--- src/rtl/bitfusion_pkg.sv ---
// Constants and types shared between the fusion_unit column and its psum consumers.
package bitfusion_pkg;

    localparam logic [2:0] BW_8 = 3'b100;
    localparam logic [2:0] BW_4 = 3'b010;
    localparam logic [2:0] BW_2 = 3'b001;

    typedef logic signed [31:0] psum_t;

    typedef enum logic {
        ACCUM = 1'b0,
        DRAIN = 1'b1
    } acc_state_t;

endpackage

--- src/rtl/psum_fifo.sv ---
// Small synchronous FIFO; a push is still taken at full when a pop happens in the same cycle.
module psum_fifo #(
    parameter int WIDTH = 33,
    parameter int DEPTH = 4
) (
    input  logic             clk,
    input  logic             rst,
    input  logic             push,
    input  logic [WIDTH-1:0] wdata,
    input  logic             pop,
    output logic [WIDTH-1:0] rdata,
    output logic             full,
    output logic             empty
);

    localparam int AW = $clog2(DEPTH);

    logic [WIDTH-1:0] mem [DEPTH];
    logic [AW-1:0]    wptr;
    logic [AW-1:0]    rptr;
    logic [AW:0]      count;
    logic             do_push;
    logic             do_pop;

    assign full    = (count == (AW+1)'(DEPTH));
    assign empty   = (count == '0);
    assign do_pop  = pop && !empty;
    assign do_push = push && (!full || do_pop);
    assign rdata   = mem[rptr];

    // Storage is cleared on reset so the head reads zero while empty.
    always_ff @(posedge clk or posedge rst) begin
        if (rst) begin
            for (int i = 0; i < DEPTH; i++) mem[i] <= '0;
            wptr  <= '0;
            rptr  <= '0;
            count <= '0;
        end else begin
            if (do_push) begin
                mem[wptr] <= wdata;
                wptr      <= wptr + 1'b1;
            end
            if (do_pop) rptr <= rptr + 1'b1;
            case ({do_push, do_pop})
                2'b10:   count <= count + 1'b1;
                2'b01:   count <= count - 1'b1;
                default: count <= count;
            endcase
        end
    end

endmodule

--- src/rtl/psum_accumulator.sv ---
// Sums groups of psums, requantizes each group result (shift + saturate) and queues it for writeback.
module psum_accumulator
    import bitfusion_pkg::*;
#(
    parameter int ACC_W = 40,
    parameter int DEPTH = 4
) (
    input  logic        clk,
    input  logic        RST,
    input  logic        clear,
    input  logic [31:0] psum_in,
    input  logic        psum_valid,
    output logic        psum_ready,
    input  logic [7:0]  acc_len,
    input  logic [2:0]  out_bitwidth,
    input  logic [4:0]  shift,
    output logic [31:0] out_data,
    output logic        out_sat,
    output logic        out_valid,
    input  logic        out_ready,
    output logic        busy
);

    // Returns {sat, value[31:0]}; the clamp bounds follow the selected output width.
    function automatic logic [32:0] requant(input logic signed [ACC_W-1:0] val,
                                            input logic [4:0] sh,
                                            input logic [2:0] bw);
        logic signed [ACC_W-1:0] p;
        logic signed [ACC_W-1:0] hi;
        logic signed [ACC_W-1:0] lo;
        logic [4:0]              msb;
        logic                    sat;
        p   = val >>> sh;
        sat = 1'b0;
        case (bw)
            BW_8:    msb = 5'd7;
            BW_4:    msb = 5'd3;
            BW_2:    msb = 5'd1;
            default: msb = 5'd31;
        endcase
        hi = (ACC_W'(1) << msb) - ACC_W'(1);
        lo = ~hi;
        if (p > hi) begin
            p   = hi;
            sat = 1'b1;
        end else if (p < lo) begin
            p   = lo;
            sat = 1'b1;
        end
        return {sat, p[31:0]};
    endfunction

    acc_state_t              state;
    logic signed [ACC_W-1:0] acc;
    logic signed [ACC_W-1:0] res_q;
    logic [7:0]              cnt;
    logic [7:0]              len_q;

    logic signed [ACC_W-1:0] psum_ext;
    logic signed [ACC_W-1:0] sum;
    logic [7:0]              len_eff;
    logic                    accept;
    logic                    last;
    logic                    push;
    logic                    pop;
    logic                    fifo_full;
    logic                    fifo_empty;
    logic [32:0]             rq;
    logic [32:0]             head;

    assign psum_ready = (state == ACCUM);
    assign busy       = (cnt != 8'd0) || (state == DRAIN);

    assign psum_ext = {{(ACC_W-32){psum_in[31]}}, psum_in};
    assign accept   = psum_valid && psum_ready;
    // The group length is captured on the first beat, so acc_len changes mid-group are ignored.
    assign len_eff  = (cnt == 8'd0) ? ((acc_len == 8'd0) ? 8'd1 : acc_len) : len_q;
    assign last     = (cnt == len_eff - 8'd1);
    assign sum      = (cnt == 8'd0) ? psum_ext : acc + psum_ext;

    assign rq   = requant(res_q, shift, out_bitwidth);
    assign pop  = out_valid && out_ready;
    assign push = (state == DRAIN) && !clear && (!fifo_full || pop);

    always_ff @(posedge clk or posedge RST) begin
        if (RST) begin
            state <= ACCUM;
            acc   <= '0;
            cnt   <= '0;
            len_q <= 8'd1;
            res_q <= '0;
        end else begin
            case (state)
                ACCUM: begin
                    if (clear) begin
                        acc <= '0;
                        cnt <= '0;
                    end else if (accept) begin
                        if (cnt == 8'd0) len_q <= len_eff;
                        if (last) begin
                            res_q <= sum;
                            acc   <= '0;
                            cnt   <= '0;
                            state <= DRAIN;
                        end else begin
                            acc <= sum;
                            cnt <= cnt + 8'd1;
                        end
                    end
                end
                DRAIN: begin
                    if (clear || push) state <= ACCUM;
                end
                default: state <= ACCUM;
            endcase
        end
    end

    psum_fifo #(
        .WIDTH(33),
        .DEPTH(DEPTH)
    ) u_fifo (
        .clk   (clk),
        .rst   (RST),
        .push  (push),
        .wdata (rq),
        .pop   (pop),
        .rdata (head),
        .full  (fifo_full),
        .empty (fifo_empty)
    );

    assign out_valid = !fifo_empty;
    assign out_data  = head[31:0];
    assign out_sat   = head[32];

endmodule

--- config.mk ---
export PLATFORM = asap7
export DESIGN_NAME = psum_accumulator
export DESIGN_NICKNAME = d
export VERILOG_FILES = /design/src/rtl/bitfusion_pkg.sv /design/src/rtl/psum_fifo.sv /design/src/rtl/psum_accumulator.sv
export SDC_FILE = /design/constraint.sdc
export NUM_CORES = 1
export LEC_CHECK = 0
export ABC_CLOCK_PERIOD_IN_PS = 946
export BUFFER_PORTS_ARGS = -buffer_cell BUFx2_ASAP7_75t_R
export CAP_MARGIN = 20
export CORE_UTILIZATION = 40
export CORNER = TC
export DETAILED_ROUTE_END_ITERATION = 7
export HOLD_SLACK_MARGIN = 2.0
export PLACE_DENSITY = 0.58
export REMOVE_ABC_BUFFERS = 1
export SYNTH_ARGS = -nofsm -noshare
export SYNTH_HDL_FRONTEND = slang
export SYNTH_SLANG_ARGS = --single-unit
--- constraint.sdc ---
# times in ps, capacitances in fF
create_clock -name clk -period 946 [get_ports clk]
set_input_delay 94.6 -clock clk [delete_from_list [all_inputs] [get_ports clk]]
set_output_delay 94.6 -clock clk [all_outputs]
set_load 2 [all_outputs]
---- Yosys cells after proc, flatten, opt, wreduce, memory -nomap -nowiden ----
Index checks and enable logic that the tools add are counted.
storage, ports and cells
  flip-flop bits (word level) ............. 236
  bits of input ports ..................... 53
  output and inout bits ................... 36
  word-level logic and storage cells ...... 88
operators by class
  add/subtract/negate cells ............... 8
  $lt $le $gt $ge ......................... 5
  eq/ne operators ......................... 7
  shifts and indexed selects .............. 2
  mux-type cells .......................... 26
  bitwise logic cells ..................... 5
  reduce and logical (&&, ||, !) cells .... 23
operators by type and width
  cell                                                                   count
  40-bit 2-to-1 mux                                                      4
  132-bit bitwise mux                                                    1
  33-bit 2-to-1 mux                                                      3
  33-bit binary-select mux with 2-bit select                             1
  33-bit demux with 2-bit select                                         1
  32-bit 2-to-1 mux                                                      2
  40-bit by 32-bit adder with 40-bit output                              1
  40-bit greater-than comparator                                         1
  40-bit less-than comparator                                            1
  8-bit 2-to-1 mux                                                       5
  40-bit NOT                                                             1
  1-bit by 5-bit << shifter with 40-bit output (first input constant)    1
  40-bit by 5-bit >>> shifter with 40-bit output                         1
  40-bit by 2-bit subtractor with 40-bit output (second input constant)  1
  8-bit zero test                                                        2
  5-bit one-hot mux with 3 select lines                                  1
  8-bit by 1-bit adder with 8-bit output (second input constant)         1
  8-bit equality test                                                    1
  4-bit AND reduction                                                    2
  8-bit nonzero test                                                     1
  8-bit by 1-bit subtractor with 8-bit output (second input constant)    1
  1-bit logical AND                                                      7
  3-bit equality test (second input constant)                            2
  3-bit >= comparator (second input constant)                            2
  18 further kinds                                                       32

---- Logic depth before layout (Yosys ltp) ----
Gate-level depths: netlist of the first run.
  depth in word-level cells ............... 9
  gate-level depth with buffers ........... 18
  gate-level depth less buffers ........... 15

---- Cells and area by module ----
Synthesis of the first run repeated with hierarchy kept, for this count alone.
second synthesis, totals
  cells, all modules ...................... 2,452
  area, all modules ....................... 305.451 µm²
modules (own cells, without submodules)
  module            instances  cells each  area an instance (µm²)  sequential area each (µm²)
  psum_accumulator  1          1,643       196.320                 36.771
  psum_fifo         1          809         109.131                 52.692

---- Least setup slack after synthesis of the first run ----
No wires, ideal clock.
  kind .................................... in2reg
  from .................................... in shift[1]
  to ...................................... reg u_fifo.mem[124] (netlist name)
  setup time .............................. 27.7 ps
  data arrival time ....................... 583.3 ps
  required time ........................... 918.3 ps
  path slack .............................. 335.0 ps
  stages .................................. 18
  buffers on the path ..................... 5
  cells stage by stage .................... BUFx4f -> BUFx4f -> BUFx2 -> NAND2x1 -> OA21x2 -> AOI211x1 -> OAI21x1 -> AND4x1 -> XNOR2x2 -> OA211x2 -> OA211x2 -> OA211x2 -> OA211x2 -> BUFx6f -> NOR2x1 -> BUFx3 -> OAI21x1 -> AOI22x1
between the ends
  cells in the longest elaborated chain, start to end .. 5
  elaborated cells between the ends (all ways) .. 6
  those cells by class .................... order compare: 2; shift: 1; mux: 3
ends and longest elaborated chain
  what                                              line                    source
  start, declared                                   psum_accumulator.sv:16  input logic [4:0] shift,
  40-bit by 5-bit >>> shifter with 40-bit output *  psum_accumulator.sv:33  p = val >>> sh;
  40-bit less-than comparator                       psum_accumulator.sv:46  end else if (p < lo) begin
  32-bit 2-to-1 mux                                 psum_accumulator.sv:46
  32-bit 2-to-1 mux *                               psum_accumulator.sv:43  if (p > hi) begin
  132-bit bitwise mux *                             psum_fifo.sv:40         mem[wptr] <= wdata;
  end signal, assigned by index                     psum_fifo.sv:40
  end, declared                                     psum_fifo.sv:18         logic [WIDTH-1:0] mem [DEPTH];
Every way passes the cells marked *; elsewhere a longest branch is shown, timed or not.
A chain may end at the register's enable or synchronous reset.

---- Final worst setup path of the first run ----
  from .................................... in shift[0]
  to ...................................... reg u_fifo.mem[101] (netlist name)
The elaborated chain is that of the path after synthesis.

==> impl_metrics.csv, run 1 <==
group,metric,value,unit
outcome,status,"finished clean",
critical_path,crit_required,1010,ps
yosys,synth_area_leaders,"DFFASRHQNx1 31%, NAND2x1 6.7%, AO21x1 5.8%",
layout,fin_util,43.4,%
global_route,grt_pass1_wl,10.6,mm
detailed_routing,topRoutingLayerUsed,"M5",
yosys,synth_top_area_share,31.3,%
timing,final_max_slew_viol_count,0,
layout,fill_cells,3573,
timing,clock_skew,7.82,ps
clock_tree,cts_resized,0,
detailed_routing,wl_m2,2.66,mm
critical_path,crit_fanout,36,
pwr,peakVddDrop,1.98,mV
detailed_routing,via_per_inst,8.16,
detailed_routing,drc_errors,0,
pwr,leakagePower,227,nW
layout,drive_above_1_share,32.1,%
detailed_routing,detail_route.wl_per_cell,2.63,um
clock_tree,cts.clk_slew.worst_paths,16,ps
yosys,syn_area,285,sq um
yosys,seq_area_frac_synth,31.3,%
yosys,async_flop_share,100,%
global_route,grt_pass1_vias,19127,
critical_path,cp.arrival,834,ps
yosys,syn_avg_cell_area,0.131,sq um
timing,setup_ws,176,ps
place,post-place-ws,101,ps
timing,tightest_slew,253,ps
yosys,synth_seq_cells,236,
critical_path,r2r_end,"u_fifo.mem[101]",
detailed_routing,vias,21665,
yosys,yosys_warnings,1,
critical_path,start_kind,"primary input",
layout,final_cell_mix,"236 x DFFASRHQNx1, 236 x TIEHIx1, 218 x NAND2x1, 190 x INVx1, 188 x AO21x1",
critical_path,end_kind,"register",
min_path,worstHoldEndpoint,"len_q[1]",
yosys,synthCells,2186,
clock_tree,cts_hold_buf,0,
die,initial_utilization,40.4,%
yosys,synthDistinctLibCells,46,
clock_tree,cts_tree,"done",
critical_path,critical_path_class,"in -> reg",
pwr,p_per_area,5290,nW/um^2
clock_tree,post-cts-setup-buffers,0,
clock_tree,clockBufferDepth,3,
clock_tree,insertion_delay,87,ps
job,max_cap_violations,0,
die,die_area,824,sq um
die,ios,89,
yosys,ys.flop_type,"DFFASRHQNx1",
critical_path,rr_startpoint,"res_q[39]",
die,std_cell_rows,98,
clock_tree,root_buffer,"BUFx8",
die,die_h,28.7,um
min_path,hp-start,"acc_len[1]",
timing,max_freq,1300,MHz
timing,max-slew-margin-rel,20.9,%
layout,diodes,0,
die,die-width,28.7,um
place,port_buffers,88,
timing,timing.hold.ws,30.8,ps
clock_tree,htreeDepth,1,
clock_tree,cts.sinks,236,
global_route,grtUsageTotal,9.83,%
min_path,hold_depth,2,
timing,finalCritPeriodShare,81.4,%
place,dp_hpwl,5.11,mm
min_path,hold_class,"in -> reg",
detailed_routing,drt_wl_total,6.97,mm
critical_path,reg2reg_slack,238,ps
detailed_routing,wl_m4,520,um
layout,fin_nets,2452,
pwr,total_power,1.62,mW
clock_tree,numCtsBuffers,16,
detailed_routing,dr_wl_m3,3.62,mm
detailed_routing,drtAntennaViolNets,0,
global_route,overflow,0,
timing,rsz0062_at_grt,"no",
layout,syn_to_final_growth,7.35,%
detailed_routing,drt-initial-drc-count,480,
timing,hold_viol,0,
detailed_routing,drt-pass1-iter-count,6,
place,gp_congestion,0.627,
timing,setup_viol,0,
global_route,grt_max_degree,105,
timing,min_period,770,ps
critical_path,reg2reg_depth,16,
die,core,706,sq um
yosys,yosys.area.top_type,"DFFASRHQNx1",
worst max-delay path, stage by stage:
cell	delay, ps
BUFx2	37
INVx1	101
OA211x2	98
OR2x2	33
AO221x1	52
OA211x2	50
AND2x2	25
AND4x1	17
OA211x2	34
OA211x2	40
OA211x2	46
NOR2x1	59
BUFx3	56
AO221x1	48
OA21x2	28
layer usage:
layer | global-route usage, % | vias to the layer above
M5 | 1.53 | 0
M3 | 21.4 | 1147
M4 | 1.50 | 124
M6 | 0 | 0
M7 | 0 | -
M2 | 23.1 | 12454
M1 | - | 7940
Yosys cell counts, types with 14 or more instances:
| cell | instances |
|---|---|
| AO221x1 | 23 |
| AO21x1 | 188 |
| XNOR2x2 | 100 |
| BUFx3 | 14 |
| OAI22x1 | 33 |
| BUFx2 | 131 |
| OA21x2 | 138 |
| AND3x1 | 68 |
| OR3x1 | 77 |
| AOI211x1 | 20 |
| OR2x2 | 36 |
| OAI21x1 | 26 |
| AO22x1 | 26 |
| AND2x2 | 136 |
| DFFASRHQNx1 | 236 |
| NOR2x1 | 89 |
| OA22x2 | 28 |
| AOI21x1 | 45 |
| AND4x1 | 30 |
| NAND2x1 | 218 |
| OA211x2 | 136 |
| AO32x1 | 18 |
| OA31x2 | 14 |
| AOI22x1 | 57 |
| INVx1 | 191 |
| OR4x1 | 19 |
state kept, by name, indices dropped and copies added, names as in the netlist, 2 cells and up:
signal,count
acc,40
cnt,8
len_q,8
res_q,40
u_fifo.count,3
u_fifo.mem,132
u_fifo.rptr,2
u_fifo.wptr,2
how the worst max path moves through the flow:
stage / startpoint / cells after the start / slack [ps] / to
3_3_place_gp: shift[0] / 15 / 109 / u_fifo.mem[2]
6_report: shift[0] / 15 / 176 / u_fifo.mem[101]
2_1_floorplan: RST / 1 / -44 / len_q[0]
3_5_place_dp: shift[0] / 15 / 101 / u_fifo.mem[101]
5_1_grt: shift[0] / 15 / 166 / u_fifo.mem[101]
4_1_cts: shift[0] / 15 / 191 / u_fifo.mem[101]
cell families (layout without fill, tap and decap cells):
logic type | Yosys count | after routing | share of synthesized area [%]
other | 1 | 236 | 0.0153
buffers and inverters | 347 | 334 | 7.16
adders and majority gates | 10 | 10 | 0.485
xor gates and xnor gates | 108 | 108 | 6.07
and+or+nand+nor | 703 | 703 | 22.4
AOI/OAI and AO/OA | 781 | 781 | 32.5
DFF | 236 | 236 | 31.3
where the power goes:
group          internal, mW  switching, mW  leakage (nW)
logic                 0.461          0.531           176
clock network         0.128          0.114          9.56
registers             0.324         0.0630          41.4
cell type report:
class	count	area (sq um)	share of cell area [%]
clock inverter	8	0.962	0.314
sequential	236	89.5	29.2
clock buffer	20	5.57	1.82
tie	236	10.3	3.37
timing repair buffer	113	8.91	2.91
inverter	193	8.53	2.78
multi-input combinational	1602	176	57.3
tap	246	7.17	2.34
metrics by stage:
step	TNS (ps)	area [sq um]	std cells
finish	0	306	2654
global route	0	306	2654
CTS	0	306	2654
detailed placement	0	300	2626
global placement	0	300	2626
floorplan	-44.4	284	2267
Note: power is estimated with default switching activity, not from simulation.
==> run 2, diff against run 1 <==
ABC_AREA = 1   (was not set)
ABC_CLOCK_PERIOD_IN_PS = 770   (was 946)
PLACE_DENSITY = 0.56   (was 0.58)
clock period = 770 ps   (was 946 ps; I/O delays follow)
==> impl_metrics.csv, run 2 <==
group,metric,value,unit
detailed_routing,vias,24246,
min_path,hold_class,"in -> async",
detailed_routing,drt-initial-drc-count,497,
critical_path,start_kind,"primary input",
critical_path,cp.arrival,725,ps
yosys,seq_area_frac_synth,26.3,%
die,ios,89,
yosys,synthCells,2828,
yosys,yosysMostFrequentCell,"NAND2x1",
timing,rsz0062_at_grt,"no",
critical_path,crit_path_top_delay_cell,"NAND2x1",
critical_path,critPathMaxStageDelay,61,ps
yosys,ys.flop_type,"DFFASRHQNx1",
yosys,syn_avg_cell_area,0.120,sq um
pwr,internal_power,1.31,mW
global_route,grt_pass1_wl,12.1,mm
outcome,status,"finished clean",
yosys,yosys.area.top_type,"DFFASRHQNx1",
place,gp_congestion,0.562,
die,initial_utilization,40.5,%
critical_path,rr_startpoint,"cnt[4]",
layout,syn_to_final_growth,6.73,%
pwr,netSwitchingPower,1.20,mW
timing,setup_viol,0,
critical_path,end_kind,"register",
global_route,grt_max_degree,98,
clock_tree,htreeDepth,1,
pwr,p_clk_share,12.6,%
timing,clock_skew,10.2,ps
timing,max-slew-margin-rel,22.0,%
die,std_cell_rows,107,
detailed_routing,detail_route.wl_per_cell,2.30,um
pwr,p_seq_share,23.2,%
detailed_routing,drtAntennaViolNets,0,
clock_tree,clockBufferDepth,3,
layout,diodes,0,
pwr,p_per_area,6890,nW/um^2
clock_tree,cts.clk_slew.worst_paths,15,ps
job,max_cap_violations,0,
yosys,synthTopCellsByCount,"400 x NAND2x1, 380 x OAI21x1, 323 x AO21x1",
yosys,synth_area_leaders,"DFFASRHQNx1 26%, OAI21x1 13%, NAND2x1 10%",
timing,tns,0,ps
timing,tightest_slew,250,ps
critical_path,crit_fanout,75,
die,die_h,31.2,um
timing,hold_viol,0,
clock_tree,cts_hold_buf,0,
layout,top_register,"u_fifo.mem",
critical_path,cp_num_buf_inv,3,
global_route,overflow,0,
detailed_routing,drt_wl_total,7.68,mm
pwr,swShare,47.8,%
pwr,peakVddDrop,2.43,mV
clock_tree,cts_resized,0,
critical_path,crit_required,836,ps
yosys,synth-simple-area-share,28.7,%
die,die-width,31.2,um
yosys,async_flop_share,100,%
clock_tree,cts.sinks,236,
detailed_routing,drc_errors,0,
timing,final_max_slew_viol_count,0,
global_route,grtUsageTotal,9.50,%
detailed_routing,via_per_inst,7.27,
layout,largest_register_ffs,132,
yosys,synth_fa_ha_area_share,0.0599,%
timing,finalCritPeriodShare,85.6,%
layout,final_cell_mix,"400 x NAND2x1, 380 x OAI21x1, 323 x AO21x1, 280 x AOI21x1, 279 x NOR2x1",
detailed_routing,drt-pass1-iter-count,4,
yosys,synthDistinctLibCells,38,
global_route,grt_pass1_vias,22656,
critical_path,critical_path_class,"in -> reg",
critical_path,crit_family,"simple AND/OR/NAND/NOR gates",
pwr,leakagePower,272,nW
timing,min_period,659,ps
clock_tree,insertion_delay,91,ps
layout,final_common_cell,"NAND2x1",
critical_path,crit_path_cell_trace,"BUFx3 > BUFx10 > NAND2x1 > AOI21x1 > OAI21x1 > AOI21x1 > OAI21x1 > NAND2x1 > XOR2x2 > NOR3x1 > NAND2x1 > NOR2x1 > OAI21x1 > NAND3x1 > NAND2x2 > BUFx3 > OAI21x1 > NAND2x1",
clock_tree,numCtsBuffers,17,
yosys,synth-xor-area-share,4.99,%
yosys,syn_area,341,sq um
critical_path,critPathLaunch,"shift[0]",
timing,setup_ws,111,ps
yosys,synth_top_area_share,26.3,%
clock_tree,root_buffer,"BUFx8",
place,post-place-ws,70.7,ps
layout,fill_cells,4487,
place,port_buffers,88,
pwr,p_comb_share,64.2,%
die,die_area,973,sq um
layout,fin_nets,3111,
yosys,yosys_warnings,1,
layout,drive_above_1_share,17.7,%
die,core,842,sq um
yosys,synth_comb_area_leader,"compound AO/OA/AOI/OAI gates",
clock_tree,post-cts-setup-buffers,0,
yosys,synth_compound_area_share,32.4,%
clock_tree,cts_tree,"done",
timing,max_freq,1520,MHz
yosys,synth_seq_cells,236,
pwr,total_power,2.50,mW
layout,reg_top3,"u_fifo.mem: 132 flops, acc: 40 flops, res_q: 40 flops",
place,dp_hpwl,5.74,mm
run 2: power by group through the flow:
stage | registers [mW] | clock network [mW] | logic, mW
floorplan | 0.596 | 0 | 1.35
global placement | 0.586 | 0 | 1.60
detailed placement | 0.588 | 0 | 1.61
CTS | 0.581 | 0.321 | 1.61
global route | 0.588 | 0.333 | 1.69
finish | 0.580 | 0.315 | 1.61
run 2: cell families (layout without fill, tap and decap cells):
family | count (synthesis) | after routing
xor+xnor | 106 | 106
other cells | 1 | 236
simple gates | 1044 | 1044
fa+ha+maj | 1 | 1
flops | 236 | 236
buf+inv | 413 | 417
compound gates | 1027 | 1027
run 2: worst paths after layout:
kind | end | slack (ps) | cells after the start
worst max-delay path | u_fifo.mem[74] | 111 | 18
worst min-delay path | u_fifo.count[1] | 1 | 2
worst max register to register | acc[37] | 117 | 16
worst min register to register | res_q[1] | 57 | 1
max in group asynchronous | u_fifo.mem[99] | 581 | 3
min in group clk | u_fifo.rptr[1] | 32 | 3
run 2: worst register-to-register path, delay by kind of cell, from the launching register on:
kind / cells / stage delay, ps
AOI/OAI and AO/OA: 2 / 58
xor gates and xnor gates: 1 / 34
buffers and inverters: 4 / 175
DFF: 1 / 81
and+or+nand+nor: 9 / 285
run 2: final cells by class:
class | count | area (sq um) | area share (%)
Clock buffer | 26 | 6.44 | 1.77
Clock inverter | 3 | 0.583 | 0.160
Inverter | 249 | 11.3 | 3.10
Multi-Input combinational cell | 2178 | 226 | 62.0
Sequential cell | 236 | 89.5 | 24.6
Tap cell | 268 | 7.81 | 2.15
Tie cell | 236 | 10.3 | 2.84
Timing Repair Buffer | 139 | 12.3 | 3.37
run 2: metal layers:
metal	track usage [%]	vias to the layer above	routed length [um]
M6	0	0	0
M5	1.08	0	129
M1	-	9500	-
M7	0	-	0
M3	20.8	863	4030
M4	1.06	84	398
M2	22.8	13799	3130
run 2: stage by stage:
step / util (%) / area [sq um] / hold WS (ps) / std cells
after floorplan: - / 336 / 54.9 / 2899
after global placement: 42.3 / 357 / 56.8 / 3306
after detailed placement: 42.3 / 357 / 57.2 / 3306
after CTS: 43.2 / 364 / 5.09 / 3335
after global routing: 43.2 / 364 / 2.68 / 3335
final: 43.2 / 364 / 1.02 / 3335
==> run 3, diff against run 2 <==
PLACE_DENSITY = 0.67   (was 0.56)
==> impl_metrics.csv, run 3 (synthesis results as in run 2) <==
group,metric,value,unit
clock_tree,cts_hold_buf,0,
clock_tree,cts_tree,"done",
outcome,status,"finished clean",
clock_tree,root_buffer,"BUFx8",
critical_path,critPathMaxStageDelay,82,ps
die,std_cell_rows,107,
layout,largest_register_ffs,132,
critical_path,reg2reg_slack,60,ps
place,place_inst,3301,
detailed_routing,drt_wl_total,7.11,mm
pwr,peakVddDrop,2.14,mV
global_route,grt_pass1_wl,11.3,mm
timing,clock_skew,8.43,ps
job,max_cap_violations,0,
global_route,grt.m4_usage,1.15,%
detailed_routing,detail_route.wl_per_cell,2.14,um
die,core,842,sq um
layout,reg_top3,"u_fifo.mem: 132 flops, acc: 40 flops, res_q: 40 flops",
place,placed_area,356,sq um
timing,finalCritPeriodShare,92.2,%
place,gp_congestion,0.581,
critical_path,rr_startpoint,"cnt[4]",
critical_path,reg2reg_depth,15,
global_route,grtUsageTotal,8.81,%
timing,max_freq,1410,MHz
layout,final_common_cell,"NAND2x1",
die,ios,89,
global_route,gr-max-usage-layer,"M2",
place,dp_hpwl,5.34,mm
global_route,overflow,0,
critical_path,critical_path_class,"reg -> reg",
critical_path,crit_path_cell_trace,"AND4x1 > AND2x2 > INVx2 > OR2x2 > OAI22x1 > INVx1 > OR4x1 > NOR3x1 > NAND2x1 > XOR2x2 > NAND3x1 > NOR3x1 > BUFx10 > NAND2x1 > OAI21x1",
timing,hold_viol,0,
clock_tree,cts.clk_slew.worst_paths,15,ps
critical_path,r2r_end,"res_q[11]",
timing,max-slew-margin-rel,19.0,%
clock_tree,clockBufferDepth,3,
clock_tree,numCtsBuffers,16,
clock_tree,cts.sinks,236,
timing,final_max_slew_viol_count,0,
die,initial_utilization,40.5,%
timing,tightest_slew,259,ps
layout,finish.instance_area,363,sq um
layout,fin_nets,3105,
pwr,p_per_area,6820,nW/um^2
detailed_routing,drtAntennaViolNets,0,
clock_tree,htreeDepth,1,
min_path,hold_class,"in -> async",
clock_tree,post-cts-setup-buffers,0,
critical_path,crit_required,847,ps
critical_path,end_kind,"register",
layout,drive_above_1_share,17.6,%
clock_tree,cts_resized,0,
layout,final_cell_mix,"400 x NAND2x1, 380 x OAI21x1, 323 x AO21x1, 280 x AOI21x1, 279 x NOR2x1",
global_route,grt_max_degree,98,
critical_path,cp.arrival,787,ps
critical_path,crit_fanout,67,
pwr,leakagePower,271,nW
timing,timing.hold.ws,8.48,ps
critical_path,cp_num_buf_inv,3,
clock_tree,insertion_delay,87,ps
layout,fin_cells,3329,
layout,fin_util,43.1,%
timing,rsz0062_at_grt,"no",
die,die-width,31.2,um
timing,min_period,710,ps
detailed_routing,via_per_inst,7.18,
critical_path,critPathLaunch,"cnt[4]",
global_route,m3_usage,17.7,%
critical_path,crit_path_top_delay_cell,"DFFASRHQNx1",
layout,syn_to_final_growth,6.53,%
detailed_routing,drc_errors,0,
critical_path,crit_family,"simple AND/OR/NAND/NOR gates",
die,die_area,973,sq um
global_route,grt_util_m2,22.8,%
detailed_routing,vias,23916,
detailed_routing,drt-initial-drc-count,405,
critical_path,start_kind,"register",
global_route,grt_pass1_vias,21557,
detailed_routing,drt-pass1-iter-count,4,
place,port_buffers,88,
critical_path,path_depth,15,
layout,top_register,"u_fifo.mem",
layout,diodes,0,
timing,setup_viol,0,
critical_path,cp-endpoint,"res_q[11]",
die,die_h,31.2,um
run 3: cell types whose count changed in the layout (fill, tap and decap cells not counted), moves of 2 or more:
cell,previous run,this run
BUFx10,6,4
BUFx2,87,85
BUFx3,35,31
BUFx8,8,4
INVx4,5,7
run 3: worst reg2reg max path, stage by stage, from the launching register on:
cell,delay [ps]
DFFASRHQNx1,82
AND4x1,77
AND2x2,62
INVx2,42
OR2x2,38
OAI22x1,16
INVx1,22
OR4x1,54
NOR3x1,31
NAND2x1,24
XOR2x2,33
NAND3x1,23
NOR3x1,42
BUFx10,52
NAND2x1,87
OAI21x1,16
run 3: per-stage QoR:
step | worst slack, ps | TNS (ps) | power (mW)
after floorplan | -371 | -43553 | 1.95
after global placement | 40.8 | 0 | 2.17
after detailed placement | 37.1 | 0 | 2.18
after CTS | 68.6 | 0 | 2.49
after global routing | 42.7 | 0 | 2.58
final | 59.8 | 0 | 2.48
run 3: power by group:
group / leakage [nW] / internal [mW] / switching [mW]
Combinational: 216 / 0.648 / 0.945
Sequential: 45.3 / 0.480 / 0.0980
Clock: 10.0 / 0.164 / 0.142
run 3: cell type report:
class | instances | area, sq um
clock buffers | 21 | 5.80
tie cells | 236 | 10.3
inverters | 249 | 11.3
fillers | 4341 | 479
multi-input cells | 2178 | 226
repair buffers | 134 | 11.9
flip-flops and latches | 236 | 89.5
well taps | 268 | 7.81
clock inverters | 7 | 0.933
run 3: worst min path at each step:
stage	start	to	slack, ps	depth (start not counted)
4_1_cts	RST	u_fifo.count[2]	12	2
5_1_grt	RST	u_fifo.count[2]	2	2
3_5_place_dp	res_q[1]	res_q[1]	58	1
6_report	RST	u_fifo.count[2]	8	2
3_3_place_gp	res_q[2]	res_q[2]	57	1
2_1_floorplan	res_q[2]	res_q[2]	55	1
run 3: per-layer routing:
metal	up-vias	wire length, um	part of all wire, %
M1	9488	-	-
M2	13433	2990	42
M3	923	3500	49
M4	72	480	6.7
M5	0	136	1.9
M6	0	0	0
M7	-	0	0
